<file path="src/rtl/adder_pkg.sv">
// Shared constants for the serial nibble adder.
// Holds the slice width and the FSM state encodings.
package adder_pkg;

    localparam int SLICE_W = 4;

    localparam logic [1:0] ST_IDLE = 2'd0;
    localparam logic [1:0] ST_ADD  = 2'd1;
    localparam logic [1:0] ST_DONE = 2'd2;

endpackage

</file>
<file path="src/rtl/serial_nibble_adder_if.sv">
// Operand and result handshake bundle for the serial nibble adder.
// The master drives operands and consumes results; the slave is the adder.
interface serial_nibble_adder_if #(
    parameter int WIDTH = 16
);

    logic             in_valid;
    logic             in_ready;
    logic [WIDTH-1:0] a;
    logic [WIDTH-1:0] b;
    logic             cin;
    logic             out_valid;
    logic             out_ready;
    logic [WIDTH-1:0] sum;
    logic             cout;

    modport master (
        output in_valid,
        input  in_ready,
        output a,
        output b,
        output cin,
        input  out_valid,
        output out_ready,
        input  sum,
        input  cout
    );

    modport slave (
        input  in_valid,
        output in_ready,
        input  a,
        input  b,
        input  cin,
        output out_valid,
        input  out_ready,
        output sum,
        output cout
    );

endinterface

</file>
<file path="src/rtl/rca4_slice.sv">
// Combinational 4-bit ripple-carry adder slice.
// Built from a chain of full adders, LSB first.
module rca4_slice
    import adder_pkg::*;
(
    input  logic [SLICE_W-1:0] a_i,
    input  logic [SLICE_W-1:0] b_i,
    input  logic               ci_i,
    output logic [SLICE_W-1:0] s_o,
    output logic               co_o
);

    logic [SLICE_W:0] c;

    assign c[0] = ci_i;

    for (genvar i = 0; i < SLICE_W; i++) begin : g_fa
        assign s_o[i]  = a_i[i] ^ b_i[i] ^ c[i];
        assign c[i+1]  = (a_i[i] & b_i[i]) |
                         (c[i] & (a_i[i] ^ b_i[i]));
    end

    assign co_o = c[SLICE_W];

endmodule

</file>
<file path="src/rtl/serial_nibble_adder.sv">
// Multi-cycle WIDTH-bit adder reusing one 4-bit ripple slice.
// One slice per cycle, LSBs first, carry held in a register.
module serial_nibble_adder
    import adder_pkg::*;
#(
    parameter int WIDTH = 16
) (
    input  logic                  clk,
    input  logic                  rst,
    serial_nibble_adder_if.slave  bus
);

    localparam int NSLICE = WIDTH / SLICE_W;
    localparam int IDX_W  = (NSLICE > 1) ? $clog2(NSLICE) : 1;
    localparam logic [IDX_W-1:0] IDX_LAST = IDX_W'(NSLICE - 1);

    if ((WIDTH % SLICE_W) != 0 || WIDTH < SLICE_W) begin : g_bad_width
        $error("serial_nibble_adder: WIDTH must be a multiple of 4 and >= 4");
    end

    logic [1:0]       state_q, state_d;
    logic [IDX_W-1:0] idx_q,   idx_d;
    logic             carry_q, carry_d;
    logic [WIDTH-1:0] a_q,     a_d;
    logic [WIDTH-1:0] b_q,     b_d;
    logic [WIDTH-1:0] acc_q,   acc_d;
    logic [WIDTH-1:0] sum_q,   sum_d;
    logic             cout_q,  cout_d;

    logic [SLICE_W-1:0] sl_a, sl_b, sl_s;
    logic               sl_co;
    logic [IDX_W+1:0]   sl_base;

    assign sl_base = {idx_q, 2'b00};
    assign sl_a    = a_q[sl_base +: SLICE_W];
    assign sl_b    = b_q[sl_base +: SLICE_W];

    rca4_slice u_slice (
        .a_i  (sl_a),
        .b_i  (sl_b),
        .ci_i (carry_q),
        .s_o  (sl_s),
        .co_o (sl_co)
    );

    // acc_q collects slices so sum stays stable until the full result lands
    always_comb begin
        state_d = state_q;
        idx_d   = idx_q;
        carry_d = carry_q;
        a_d     = a_q;
        b_d     = b_q;
        acc_d   = acc_q;
        sum_d   = sum_q;
        cout_d  = cout_q;
        case (state_q)
            ST_IDLE: begin
                if (bus.in_valid) begin
                    a_d     = bus.a;
                    b_d     = bus.b;
                    carry_d = bus.cin;
                    idx_d   = '0;
                    acc_d   = '0;
                    state_d = ST_ADD;
                end
            end
            ST_ADD: begin
                acc_d[sl_base +: SLICE_W] = sl_s;
                carry_d = sl_co;
                idx_d   = idx_q + IDX_W'(1);
                if (idx_q == IDX_LAST) begin
                    sum_d   = acc_d;
                    cout_d  = sl_co;
                    state_d = ST_DONE;
                end
            end
            ST_DONE: begin
                if (bus.out_ready) begin
                    state_d = ST_IDLE;
                end
            end
            default: state_d = ST_IDLE;
        endcase
    end

    always_ff @(posedge clk) begin
        if (rst) begin
            state_q <= ST_IDLE;
            idx_q   <= '0;
            carry_q <= 1'b0;
            a_q     <= '0;
            b_q     <= '0;
            acc_q   <= '0;
            sum_q   <= '0;
            cout_q  <= 1'b0;
        end else begin
            state_q <= state_d;
            idx_q   <= idx_d;
            carry_q <= carry_d;
            a_q     <= a_d;
            b_q     <= b_d;
            acc_q   <= acc_d;
            sum_q   <= sum_d;
            cout_q  <= cout_d;
        end
    end

    assign bus.in_ready  = (state_q == ST_IDLE);
    assign bus.out_valid = (state_q == ST_DONE);
    assign bus.sum       = sum_q;
    assign bus.cout      = cout_q;

endmodule

</file>
<file path="src/flat_wrapper.sv">
// flat-port wrapper written by rule: the top's interface ports become plain ports
module serial_nibble_adder_flat import adder_pkg::*;
#(
    parameter int WIDTH = 16
)
  (clk, rst, bus_in_valid, bus_in_ready, bus_a, bus_b, bus_cin, bus_out_valid, bus_out_ready, bus_sum, bus_cout);
  serial_nibble_adder_if #(.WIDTH(WIDTH)) bus_i ();
  input  logic clk;
  input  logic rst;
  input wire logic [$bits(bus_i.in_valid)-1:0] bus_in_valid;
  output wire logic [$bits(bus_i.in_ready)-1:0] bus_in_ready;
  input wire logic [$bits(bus_i.a)-1:0] bus_a;
  input wire logic [$bits(bus_i.b)-1:0] bus_b;
  input wire logic [$bits(bus_i.cin)-1:0] bus_cin;
  output wire logic [$bits(bus_i.out_valid)-1:0] bus_out_valid;
  input wire logic [$bits(bus_i.out_ready)-1:0] bus_out_ready;
  output wire logic [$bits(bus_i.sum)-1:0] bus_sum;
  output wire logic [$bits(bus_i.cout)-1:0] bus_cout;
  assign bus_i.in_valid = bus_in_valid;
  assign bus_in_ready = bus_i.in_ready;
  assign bus_i.a = bus_a;
  assign bus_i.b = bus_b;
  assign bus_i.cin = bus_cin;
  assign bus_out_valid = bus_i.out_valid;
  assign bus_i.out_ready = bus_out_ready;
  assign bus_sum = bus_i.sum;
  assign bus_cout = bus_i.cout;
  serial_nibble_adder #(.WIDTH(WIDTH)) u_core (.clk(clk), .rst(rst), .bus(bus_i));
endmodule
</file>
<file path="config.mk">
export PLATFORM = ihp-sg13g2
export DESIGN_NAME = serial_nibble_adder_flat
export DESIGN_NICKNAME = d
export VERILOG_FILES = /design/src/rtl/adder_pkg.sv /design/src/rtl/serial_nibble_adder_if.sv /design/src/rtl/rca4_slice.sv /design/src/rtl/serial_nibble_adder.sv /design/src/flat_wrapper.sv
export SDC_FILE = /design/constraint.sdc
export NUM_CORES = 1
export LEC_CHECK = 0
export ABC_AREA = 1
export BUFFER_PORTS_ARGS = -buffer_cell sg13g2_buf_2
export CELL_PAD_IN_SITES_DETAIL_PLACEMENT = 1
export CELL_PAD_IN_SITES_GLOBAL_PLACEMENT = 2
export CORE_UTILIZATION = 33
export CTS_CLUSTER_DIAMETER = 80
export DETAILED_ROUTE_END_ITERATION = 16
export MAX_ROUTING_LAYER = Metal4
export PLACE_DENSITY = 0.81
export REMOVE_ABC_BUFFERS = 1
export SETUP_SLACK_MARGIN = 0.02
export SYNTH_ARGS = -nofsm -noshare
export SYNTH_HDL_FRONTEND = slang
export SYNTH_SLANG_ARGS = --single-unit
</file>
<file path="constraint.sdc">
create_clock -name clk -period 1.4 [get_ports clk]
set_input_delay 0.14 -clock clk [delete_from_list [all_inputs] [get_ports clk]]
set_output_delay 0.14 -clock clk [all_outputs]
set_load 0.03 [all_outputs]
</file>
**Word-level counts from Yosys, hierarchy flattened**

Index checks and enable logic that the tools add are counted.

- $add $sub $neg: 2
- Multiply operators: 0
- Div/mod/pow operators: 0
- $lt $le $gt $ge: 0
- Equal/unequal tests: 6
- Shift-type cells: 4
- Muxes and demuxes: 11
- Bitwise logic cells: 20
- Reductions and logical operators: 6

Operators with widths:

| kind | count |
|---|---|
| $pmux W16 S2 | 1 |
| $shiftx A16 B5 Y4 | 2 |
| $bwmux W16 | 1 |
| $mux W16 | 1 |
| $shift A4 B6 Y16 const A | 1 |
| $shiftx A4 B6 Y16 | 1 |
| $and A1 B1 Y1 | 8 |
| $mux W2 | 4 |
| $xor A1 B1 Y1 | 8 |
| $neg A4 Y6 | 1 |
| $pmux W2 S3 | 1 |
| $reduce_and A2 Y1 | 3 |
| $eq A2 B2 Y1 const B | 2 |
| $ne A2 B1 Y1 const B | 2 |
| $or A1 B1 Y1 | 4 |
| $pmux W2 S2 | 1 |
| $reduce_and A3 Y1 | 1 |
| $add A2 B1 Y2 const B | 1 |
| $eq A2 B1 Y1 const B | 1 |
| $logic_not A2 Y1 | 1 |
| $ne A2 B2 Y1 const B | 1 |
| $pmux W1 S2 | 1 |
| $reduce_bool A2 Y1 | 1 |
| $mux W1 | 1 |

- Flip-flop bits (word level): 70
- Latch bits: 0
- Bits in writable memories: 0
- Memory bits (read-only): 0
- Output and inout port bits: 19
- Logic and storage cells: 57
- Memories kept: 0

**Depth between registers and ports, before layout**

Gate-level depths: netlist of the first run.

- Word-level depth: 12
- Depth in mapped cells: 15
- Depth with buffers taken out: 14

**Cells and area by module**

From an unflattened synthesis of the first run, not the netlist that was laid out.

- Cell total of the unflattened synthesis: 395
- Area total of the unflattened synthesis: 6001.5 um^2

By module, submodules not included:

| module | times used | cells each | area an instance (um^2) |
|---|---|---|---|
| serial_nibble_adder | 1 | 371 | 5762.0 |
| rca4_slice | 1 | 24 | 239.5 |

**Worst setup path after synthesis of the first run**

OpenSTA, ideal clock, no wires.

- Path kind: register to register
- Start: register u_core.idx_q[1]
- End: register u_core.acc_q[3]
- Library setup time: 0.126 ns
- Data arrival time: 1.247 ns
- Required time: 1.274 ns
- Setup slack: 0.027 ns
- Cell stages (with the launch flop): 15
- Clock period less this slack: 1.373 ns
- Path through: dfrbpq_1 buf_16 inv_8 nor2_2 nand2_2 o21ai_1 nor2_2 xnor2_1 o21ai_1 nand2_1 nand2_2 nand2_2 nand3_1 nand3_1 a21oi_1

- Cells in the longest elaborated chain, start to end: 12
- Elaborated cells between the ends (all ways): 24
- Classes of those cells: add/sub (1); shift (4); mux (2); bitwise (17)

RTL lines:

| element | line | source |
|---|---|---|
| start, declared | serial_nibble_adder.sv:22 | `logic [IDX_W-1:0] idx_q, idx_d;` |
| start signal, assigned | serial_nibble_adder.sv:98 | `idx_q <= idx_d;` |
| $shiftx A16 B5 Y4, on equally long branches | serial_nibble_adder.sv:35, serial_nibble_adder.sv:36 |  |
| $xor A1 B1 Y1 | rca4_slice.sv:18, rca4_slice.sv:20 |  |
| $and A1 B1 Y1 | rca4_slice.sv:20 | `(c[i] & (a_i[i] ^ b_i[i]));` |
| $or A1 B1 Y1 | rca4_slice.sv:19 | `assign c[i+1] = (a_i[i] & b_i[i]) \|` |
| $and A1 B1 Y1 | rca4_slice.sv:20 |  |
| $or A1 B1 Y1 | rca4_slice.sv:19 |  |
| $and A1 B1 Y1 | rca4_slice.sv:20 |  |
| $or A1 B1 Y1 | rca4_slice.sv:19 |  |
| $xor A1 B1 Y1 | rca4_slice.sv:18 | `assign s_o[i] = a_i[i] ^ b_i[i] ^ c[i];` |
| $shiftx A4 B6 Y16 | serial_nibble_adder.sv:68 | `acc_d[sl_base +: SLICE_W] = sl_s;` |
| $bwmux W16 * | serial_nibble_adder.sv:68 |  |
| $pmux W16 S2 * | serial_nibble_adder.sv:56 | `case (state_q)` |
| end signal, assigned | serial_nibble_adder.sv:93 | `acc_q <= '0;` |
| end signal, assigned | serial_nibble_adder.sv:102 | `acc_q <= acc_d;` |
| end, declared | serial_nibble_adder.sv:26 | `logic [WIDTH-1:0] acc_q, acc_d;` |

Mark *: on every way between the ends. The rest lies on a longest branch, timed or not.
A chain may end at the register's enable or synchronous reset.

**Final worst setup path of the first run**

- Start: register u_core.idx_q[1]
- End: register u_core.acc_q[11]

Same word-level chain as after synthesis.

==> flow_summary.yaml, run 1 <==
die:
  taps: 0
  fp.dieW_um: 170.1
  dieArea_sq_um: 28940
  rows: 35
  core_area_sq_um: 17780
  die_y_um: 170.1
  ios: 56
  start_util: 0.3388
flow_run:
  cap_viol_max_count: 0
drt:
  wl_metal2_um: 6913
  wire_per_inst_um: 21.16
  num_vias: 2980
  drc: 0
  via_per_inst: 4.958
  firstDrtPassIters: 4
  postRouteAntennaNets: 0
  wirelength_um: 12720
  drtIter0Drc: 90
  wl_metal3_um: 5760
  wl_metal4_um: 42
yosys:
  synth_most_common_cell: "o21ai_1"
  avgSynthCellArea_sq_um: 15.33
  synth_common_cells: "o21ai_1 (68), a21oi_1 (67), dfrbpq_1 (66)"
  yosysTopAreaCellShare: 0.5368
  yosysSeqAreaShare: 0.5368
  yosysWarnings: 1
  synth.ff_latch_count: 66
  synth.distinct_cells: 24
  ys.flop_type: "dfrbpq_1"
  synth_area_leader_cell: "dfrbpq_1"
  syn_inst: 393
  synth.area.top_cells: "dfrbpq_1 (54%), o21ai_1 (10%), a21oi_1 (10%)"
  syn_area_sq_um: 6024
grt:
  track_usage: 0.08668
  grt_pass1_vias: 3286
  grt_pass1_wl_um: 20430
  grt-ovfl-total: 0
  antenna_found_initial: 0
  grt_max_degree: 17
min_path:
  hold_class: "primary input to flop"
cells_and_area:
  post-route-cell-area_sq_um: 7998
  multiInputGateArea_sq_um: 2246
  seqCellArea_sq_um: 3237
  fin_nets: 626
  drive_above_1_share: 0.1963
  fillers: 1290
  area_growth_pct: 32.77
  diodes: 0
cts:
  clockRootBuffer: "buf_4"
  clkLatencyLatePin_ns: 0.33
  htree_levels: 4
  clockBufferDepth: 2
  clock_sinks: 66
  cts_tree: "done"
  cts-buffers-inserted: 17
  path_clk_slew_ns: 0.03
sta:
  whs_ns: 0.01453
  worst_pin_slew_ns: 0.3850
  maxSlewHeadroom: 0.8465
  worst_slack_ns: -0.05506
  rsz0062_at_grt: "true"
  finalSetupTns_ns: -0.3192
  max_freq_ghz: 0.6873
  finalHoldViolCount: 0
  setup_violations: 11
  drv_fanout: 1
  period_needed_ns: 1.455
  fin_crit_sh: 1.039
  finClkSkew_ns: 0.01360
  finalMaxSlewViolations: 0
setup_path:
  start_kind: "flop"
  worstPathArrival_ns: 1.66
  crit_required_ns: 1.61
  critPathMaxFanout: 6
  end_kind: "flop"
  crit_type: "flop to flop"
power:
  total_power_uw: 4710
  p_leak_uw: 0.5939
  ir_drop_uv: 8748
  p_per_area_nw_per_um2: 588.9
status:
  violations: "max-fanout violations, negative setup slack"
  run_status: "finished with violations"
placement:
  place_ws_ns: -0.1982
  place_congestion: 0.6247
  portBuffers: 55
  dpl_cell_area_sq_um: 7185
  dp.final_hpwl_um: 9997
[metal layers]
metal,track usage,part of all wire,vias up
Metal1,-,-,1678
Metal2,0.1517,0.54,1292
Metal3,0.1034,0.45,10
Metal4,0,0.0033,0
Metal5,-,0,-
[worst paths after layout]
| check | from | endpoint | slack, ns | cells after the start |
|---|---|---|---|---|
| worst max-delay path | u_core.idx_q[1] | u_core.acc_q[11] | -0.06 | 11 |
| worst min-delay path | bus_b[7] | u_core.b_q[7] | 0.01 | 3 |
| worst max register to register | u_core.idx_q[1] | u_core.acc_q[11] | -0.06 | 11 |
| worst min register to register | u_core.a_q[10] | u_core.a_q[10] | 0.29 | 2 |
[state kept, by name (all words and copies together) (netlist names)]
register / count
u_core.state_q: 2
u_core.a_q: 16
u_core.acc_q: 12
u_core.b_q: 16
u_core.idx_q: 2
u_core.bus.sum: 16
u_core.carry_q: 1
u_core.bus.cout: 1
[cell type report]
class / instances / share of cell area
flip-flops and latches: 66 / 0.4047
multi-input cells: 245 / 0.2809
repair buffers: 137 / 0.1545
tie cells: 66 / 0.05989
clock inverters: 14 / 0.009528
inverters: 56 / 0.04152
clock buffers: 17 / 0.04900
[critical path, cell delays in order (launching register included)]
cell and delay (ns):
dfrbpq_2 0.24, nor2_2 0.06, buf_8 0.08, buf_8 0.07, nand2_1 0.04, o21ai_1 0.05, a221oi_1 0.14, xor2_1 0.21
nand3_1 0.18, nand3_1 0.11, nand3_1 0.08, a21oi_1 0.08
[placed cells by master (no fill, tap or decap), types with 5 or more instances in the layout]
cell            n
nor2_1          7
tiehi          66
nor2_2          7
dfrbpq_1       64
buf_8          20
inv_2           5
nand2_2        12
nand2b_1       10
nand2_1        47
inv_1          63
dlygate4sd3_1   7
buf_2          62
buf_1          64
a21oi_1        62
a21oi_2         6
nand3_1        15
o21ai_1        68
[per-stage QoR]
step                        util  std cells
after floorplan                -        433
after global placement    0.4041        550
after detailed placement  0.4041        550
after CTS                 0.4405        589
after global routing      0.4498        601
final                     0.4498        601
[power breakdown]
group	internal [uW]	switching, uW	total (uW)
logic	237	314	551
clock network	890	561	1450
registers	2670	37.9	2710
[what timing repair did]
item / 4_1_cts / 5_1_grt
endpoints found under the hold margin: 2 / 6
pin swaps: 13 / 18
hold buffers: 1 / 6
gates cloned: 0 / 0
resized for setup: 20 / 10
setup buffers: 8 / 9
endpoints found under the setup margin: 29 / 28
[cells by family after synthesis]
family                 after synthesis  synth area share
AO/OA/AOI/OAI                      140            0.2148
flip-flops                          66            0.5368
XOR/XNOR                             6           0.01446
other                                1          0.001205
buffers and inverters               81            0.1003
AND/OR/NAND/NOR                     99            0.1325
Note: power is estimated with default switching activity, not from simulation.
==> run 2: changes to the inputs <==
CTS_CLUSTER_SIZE = 6   (was default)
TNS_END_PERCENT = 30   (was default)
==> run 2 against run 1 <==
Net effect:
- clock skew grew 0.00088 ns
- critical endpoint is now u_core.bus.sum[10]
- power barely moved
- final area down 0.18%
- sequential cell count stayed put
- combinational power barely moved
- the run still ends with max-fanout violations, negative setup slack unresolved
- largest cell class unchanged
- cell count decreased by 0.67%
- highest routed layer unchanged
- critical path depth up 2
- register-to-register slack got worse by 0.03 ns
==> flow_summary.yaml, run 2 (synthesized netlist as in run 1, its figures left out) <==
placement:
  place_inst: 550
  dpl_cell_area_sq_um: 7185
  portBuffers: 55
  place_congestion: 0.6247
  dp.final_hpwl_um: 9997
cts:
  clockBufferDepth: 2
  htree_levels: 4
  clock_sinks: 66
  path_clk_slew_ns: 0.03
  clockRootBuffer: "buf_4"
  cts_tree: "done"
  cts-buffers-inserted: 17
  clkLatencyLatePin_ns: 0.34
die:
  dieArea_sq_um: 28940
  rows: 35
  taps: 0
  fp.dieW_um: 170.1
  die_y_um: 170.1
  ios: 56
  core_area_sq_um: 17780
  start_util: 0.3388
drt:
  wl_metal3_um: 5736
  drc: 0
  num_vias: 2987
  route.top_layer_used: "Metal4"
  wire_per_inst_um: 21.29
  via_per_inst: 5.003
  wirelength_um: 12710
  wl_metal2_um: 6941
  wl_metal4_um: 31
  postRouteAntennaNets: 0
  firstDrtPassIters: 4
  drtIter0Drc: 110
sta:
  drv_fanout: 1
  setup_violations: 15
  max_freq_ghz: 0.6750
  rsz0062_at_grt: "true"
  maxSlewHeadroom: 0.8493
  worst_pin_slew_ns: 0.3778
  finalMaxSlewViolations: 0
  worst_slack_ns: -0.08159
  fin_crit_sh: 1.058
  finClkSkew_ns: 0.01448
  finalHoldViolCount: 0
  period_needed_ns: 1.482
setup_path:
  start_kind: "flop"
  crit-reg2reg-capture: "u_core.bus.sum[10]"
  path_delay_family: "buffers and inverters"
  crit_type: "flop to flop"
  cp_num_buf_inv: 5
  end_kind: "flop"
  regToRegStartpoint: "u_core.idx_q[1]"
  crit_chain: "nor2_2, buf_8, buf_4, nand2_1, o21ai_1, a221oi_1, xnor2_1, xnor2_1, buf_8, o21ai_1, buf_1, inv_1, a21oi_2"
  rr_worst_depth: 13
  crit_path_max_incr_delay_ns: 0.25
  critPathLaunch: "u_core.idx_q[1]"
  critPathMaxFanout: 5
  worstPathArrival_ns: 1.70
  r2r_setup_slack_ns: -0.08
  cp_slowest_cell: "dfrbpq_2"
  crit_required_ns: 1.61
grt:
  grt-ovfl-total: 0
  track_usage: 0.08697
  grt_max_degree: 17
  antenna_found_initial: 0
  grt_pass1_vias: 3294
  grt_pass1_wl_um: 20530
cells_and_area:
  final_cell_mix: "o21ai_1 (68), tiehi (66), inv_1 (65), dfrbpq_1 (64), buf_2 (62)"
  post-route-cell-area_sq_um: 7983
  fin_nets: 622
  diodes: 0
  layout_commonest_cell: "o21ai_1"
  area_growth_pct: 32.53
  fillers: 1289
  post-route-util: 0.4490
  drive_above_1_share: 0.1993
  finalNonFillerCells: 597
min_path:
  hold_class: "primary input to flop"
  hp-start: "bus_b[7]"
  min_to: "u_core.b_q[7]"
  holdPathStages: 3
power:
  ir_drop_uv: 8783
  p_leak_uw: 0.5959
  p_per_area_nw_per_um2: 590.0
status:
  run_status: "finished with violations"
  violations: "max-fanout violations, negative setup slack"
flow_run:
  cap_viol_max_count: 0
## run 2: changes by cell type in the layout (fill, tap and decap cells not counted), sizes merged
cell	change
buf	-4
## run 2: final cells by class
class                   instances  area, sq um  share of cell area
flip-flops and latches         66         3237              0.4055
multi-input cells             245         2257              0.2827
repair buffers                133         1214              0.1520
tie cells                      66        479.0             0.06000
clock buffers                  17        391.9             0.04909
inverters                      56        328.4             0.04114
clock inverters                14        76.20            0.009545
## run 2: power by group
part / switching (uW) / internal, uW / total [uW]
Sequential: 38.1 / 2670 / 2710
Clock: 563 / 890 / 1450
Combinational: 316 / 234 / 549
## run 2: tightest hold or removal path, stage by stage
cell     delay (ns)
buf_2          0.06
o21ai_1        0.08
a21oi_1        0.03
## run 2: repair_timing
item                                   in CTS  in global routing
resized for setup                          19                 11
gates cloned                                0                  0
endpoints found under the hold margin       2                  6
hold buffers                                1                  6
setup buffers                               8                  2
setup endpoints to repair                  29                 29
pin swaps                                  11                 17
## run 2: layer usage
layer | global-route usage | up-vias
Metal5 | - | -
Metal4 | 0 | 0
Metal3 | 0.1035 | 11
Metal2 | 0.1525 | 1307
Metal1 | - | 1669
## run 2: how the worst max path moves through the flow
stage | endpoint | slack (ns) | cells past startpoint
2_1_floorplan | u_core.a_q[0] | -0.47 | 4
3_3_place_gp | u_core.acc_q[6] | -0.14 | 11
3_5_place_dp | u_core.acc_q[6] | -0.20 | 11
4_1_cts | u_core.acc_q[6] | -0.10 | 12
5_1_grt | u_core.acc_q[7] | -0.21 | 13
6_report | u_core.bus.sum[10] | -0.08 | 13
## run 2: stage by stage
| stage | setup slack (ns) | setup TNS, ns | power, uW | hold slack [ns] |
|---|---|---|---|---|
| 2_1_floorplan | -0.4732 | -21.54 | 2989 | 0.1927 |
| 3_3_place_gp | -0.1375 | -1.752 | 3184 | 0.2789 |
| 3_5_place_dp | -0.1982 | -3.483 | 3200 | 0.2856 |
| 4_1_cts | -0.1013 | -1.210 | 4741 | -0.05546 |
| 5_1_grt | -0.2070 | -3.883 | 4924 | 0.0007842 |
| 6_report | -0.08159 | -0.7371 | 4710 | 0.01420 |
==> run 3: changes to the inputs <==
CORE_UTILIZATION = 34   (was 33)
CTS_BUF_LIST = sg13g2_buf_2   (was default)
PLACE_DENSITY = 0.83   (was 0.81)
==> run 3 against run 2 <==
Net effect:
- the flow still finishes with violations (max-fanout violations, negative setup slack)
- via count is 3.5% higher
- combinational power increased by 1%
- global-route usage is 0.11 points higher
- non-clock buffer count is 28 higher
- final area rose by 1.4%
- critical path depth decreased by 1
- core utilization up 2.6 points
- fmax decreased by 1.9%
- wire length about the same
- worst setup slack got worse by 0.029 ns
- first-iteration DRC count grew 51%
- cell count rose by 4.7%
==> flow_summary.yaml, run 3 (synthesized netlist as in run 1, its figures left out) <==
sta:
  worst_pin_slew_ns: 0.3116
  fin_crit_sh: 1.079
  finClkSkew_ns: 0.01512
  finalHoldViolCount: 0
  max_freq_ghz: 0.6620
  period_needed_ns: 1.511
  worst_slack_ns: -0.1107
  maxSlewHeadroom: 0.8757
  finalMaxSlewViolations: 0
  setup_violations: 15
  rsz0062_at_grt: "true"
  drv_fanout: 1
  finalSetupTns_ns: -1.147
cells_and_area:
  fillers: 1251
  multiInputGateArea_sq_um: 2223
  drive_above_1_share: 0.1872
  layout_commonest_cell: "buf_2"
  final_cell_mix: "buf_2 (83), o21ai_1 (68), tiehi (66), inv_1 (65), a21oi_1 (65)"
  area_growth_pct: 34.34
  diodes: 0
  fin_nets: 650
  seqCellArea_sq_um: 3237
die:
  start_util: 0.3538
  ios: 56
  rows: 34
  core_area_sq_um: 17030
  taps: 0
  die_y_um: 168.1
  dieArea_sq_um: 28260
  fp.dieW_um: 168.1
setup_path:
  end_kind: "flop"
  crit-reg2reg-capture: "u_core.acc_q[6]"
  r2r_setup_slack_ns: -0.11
  start_kind: "flop"
  critPathMaxFanout: 7
  crit_required_ns: 1.59
  rr_worst_depth: 12
  crit_type: "flop to flop"
  regToRegStartpoint: "u_core.idx_q[0]"
  worstPathArrival_ns: 1.70
drt:
  firstDrtPassIters: 4
  wire_per_inst_um: 20.33
  drc: 0
  drtIter0Drc: 166
  num_vias: 3091
  postRouteAntennaNets: 0
  via_per_inst: 4.946
  wirelength_um: 12710
cts:
  cts-buffers-inserted: 17
  clockRootBuffer: "buf_2"
  htree_levels: 4
  path_clk_slew_ns: 0.06
  clockBufferDepth: 2
  clkLatencyLatePin_ns: 0.33
  clock_sinks: 66
  cts_tree: "done"
flow_run:
  cap_viol_max_count: 0
placement:
  dp.final_hpwl_um: 9628
  place_congestion: 0.6225
  portBuffers: 55
power:
  p_per_area_nw_per_um2: 489.9
  total_power_uw: 3965
  ir_drop_uv: 8169
  p_leak_uw: 0.5305
status:
  violations: "max-fanout violations, negative setup slack"
  run_status: "finished with violations"
grt:
  grt_pass1_vias: 3451
  track_usage: 0.08809
  antenna_found_initial: 0
  grt-ovfl-total: 0
  grt_max_degree: 17
  grt_pass1_wl_um: 20610
min_path:
  holdPathStages: 3
  hp-start: "bus_a[4]"
  hold_class: "primary input to flop"
  min_to: "u_core.a_q[4]"
-- run 3: cell types whose count changed in the layout (fill, tap and decap cells not counted), sizes merged --
cell | before | now
buf | 143 | 152
dlygate4sd3 | 7 | 26
-- run 3: worst max-delay path: stages, from the launching register on --
cell and delay (ns):
dfrbpq_2 0.23, buf_2 0.09, nor2_2 0.09, nand2_2 0.06, o21ai_1 0.06, nor2_2 0.07, xnor2_1 0.11, o21ai_1 0.12
buf_1 0.11, xnor2_1 0.13, o21ai_1 0.14, nand2_1 0.09, a21oi_2 0.08
-- run 3: worst max path at each step --
stage | from | endpoint | slack [ns] | cells after the start
floorplan | u_core.state_q[0] | u_core.a_q[0] | -0.47 | 4
global placement | u_core.idx_q[0] | u_core.acc_q[6] | -0.12 | 10
detailed placement | u_core.idx_q[1] | u_core.acc_q[2] | -0.22 | 12
CTS | u_core.idx_q[0] | u_core.acc_q[6] | -0.13 | 12
global route | u_core.idx_q[0] | u_core.acc_q[2] | -0.27 | 10
finish | u_core.idx_q[0] | u_core.acc_q[6] | -0.11 | 12
-- run 3: through the flow --
stage / instance area [sq um] / setup slack [ns] / hold WS, ns / utilization / instances
after global routing: 8092 / -0.2651 / -0.0006056 / 0.4753 / 625
final: 8092 / -0.1107 / 0.02962 / 0.4753 / 625
after detailed placement: 7230 / -0.2162 / 0.2822 / 0.4247 / 553
after floorplan: 6213 / -0.4732 / 0.1927 / - / 433
after CTS: 7838 / -0.1306 / 0.001304 / 0.4604 / 610
after global placement: 7230 / -0.1197 / 0.2782 / 0.4247 / 553
-- run 3: where the power goes --
part | switching, uW | internal, uW
clock network | 457 | 266
logic | 308 | 248
registers | 36.1 | 2650
-- run 3: per-layer routing --
metal	wire (um)	vias up	global-route usage
Metal5	0	-	-
Metal4	167	0	0
Metal3	5481	31	0.1015
Metal2	7057	1341	0.1586
Metal1	-	1719	-
-- run 3: timing repair --
action,4_1_cts,5_1_grt
setup endpoints to repair,29,28
setup buffers,12,3
endpoints found under the hold margin,17,12
pin swaps,12,12
gates resized for setup,13,12
hold buffers,14,12
-- run 3: cell type report --
cell class | instances | share of cell area
Sequential cell | 66 | 0.4000
Tie cell | 66 | 0.05919
Clock buffer | 17 | 0.01906
Multi-Input combinational cell | 245 | 0.2747
Timing Repair Buffer | 161 | 0.1971
Inverter | 56 | 0.04058
Clock inverter | 14 | 0.009417
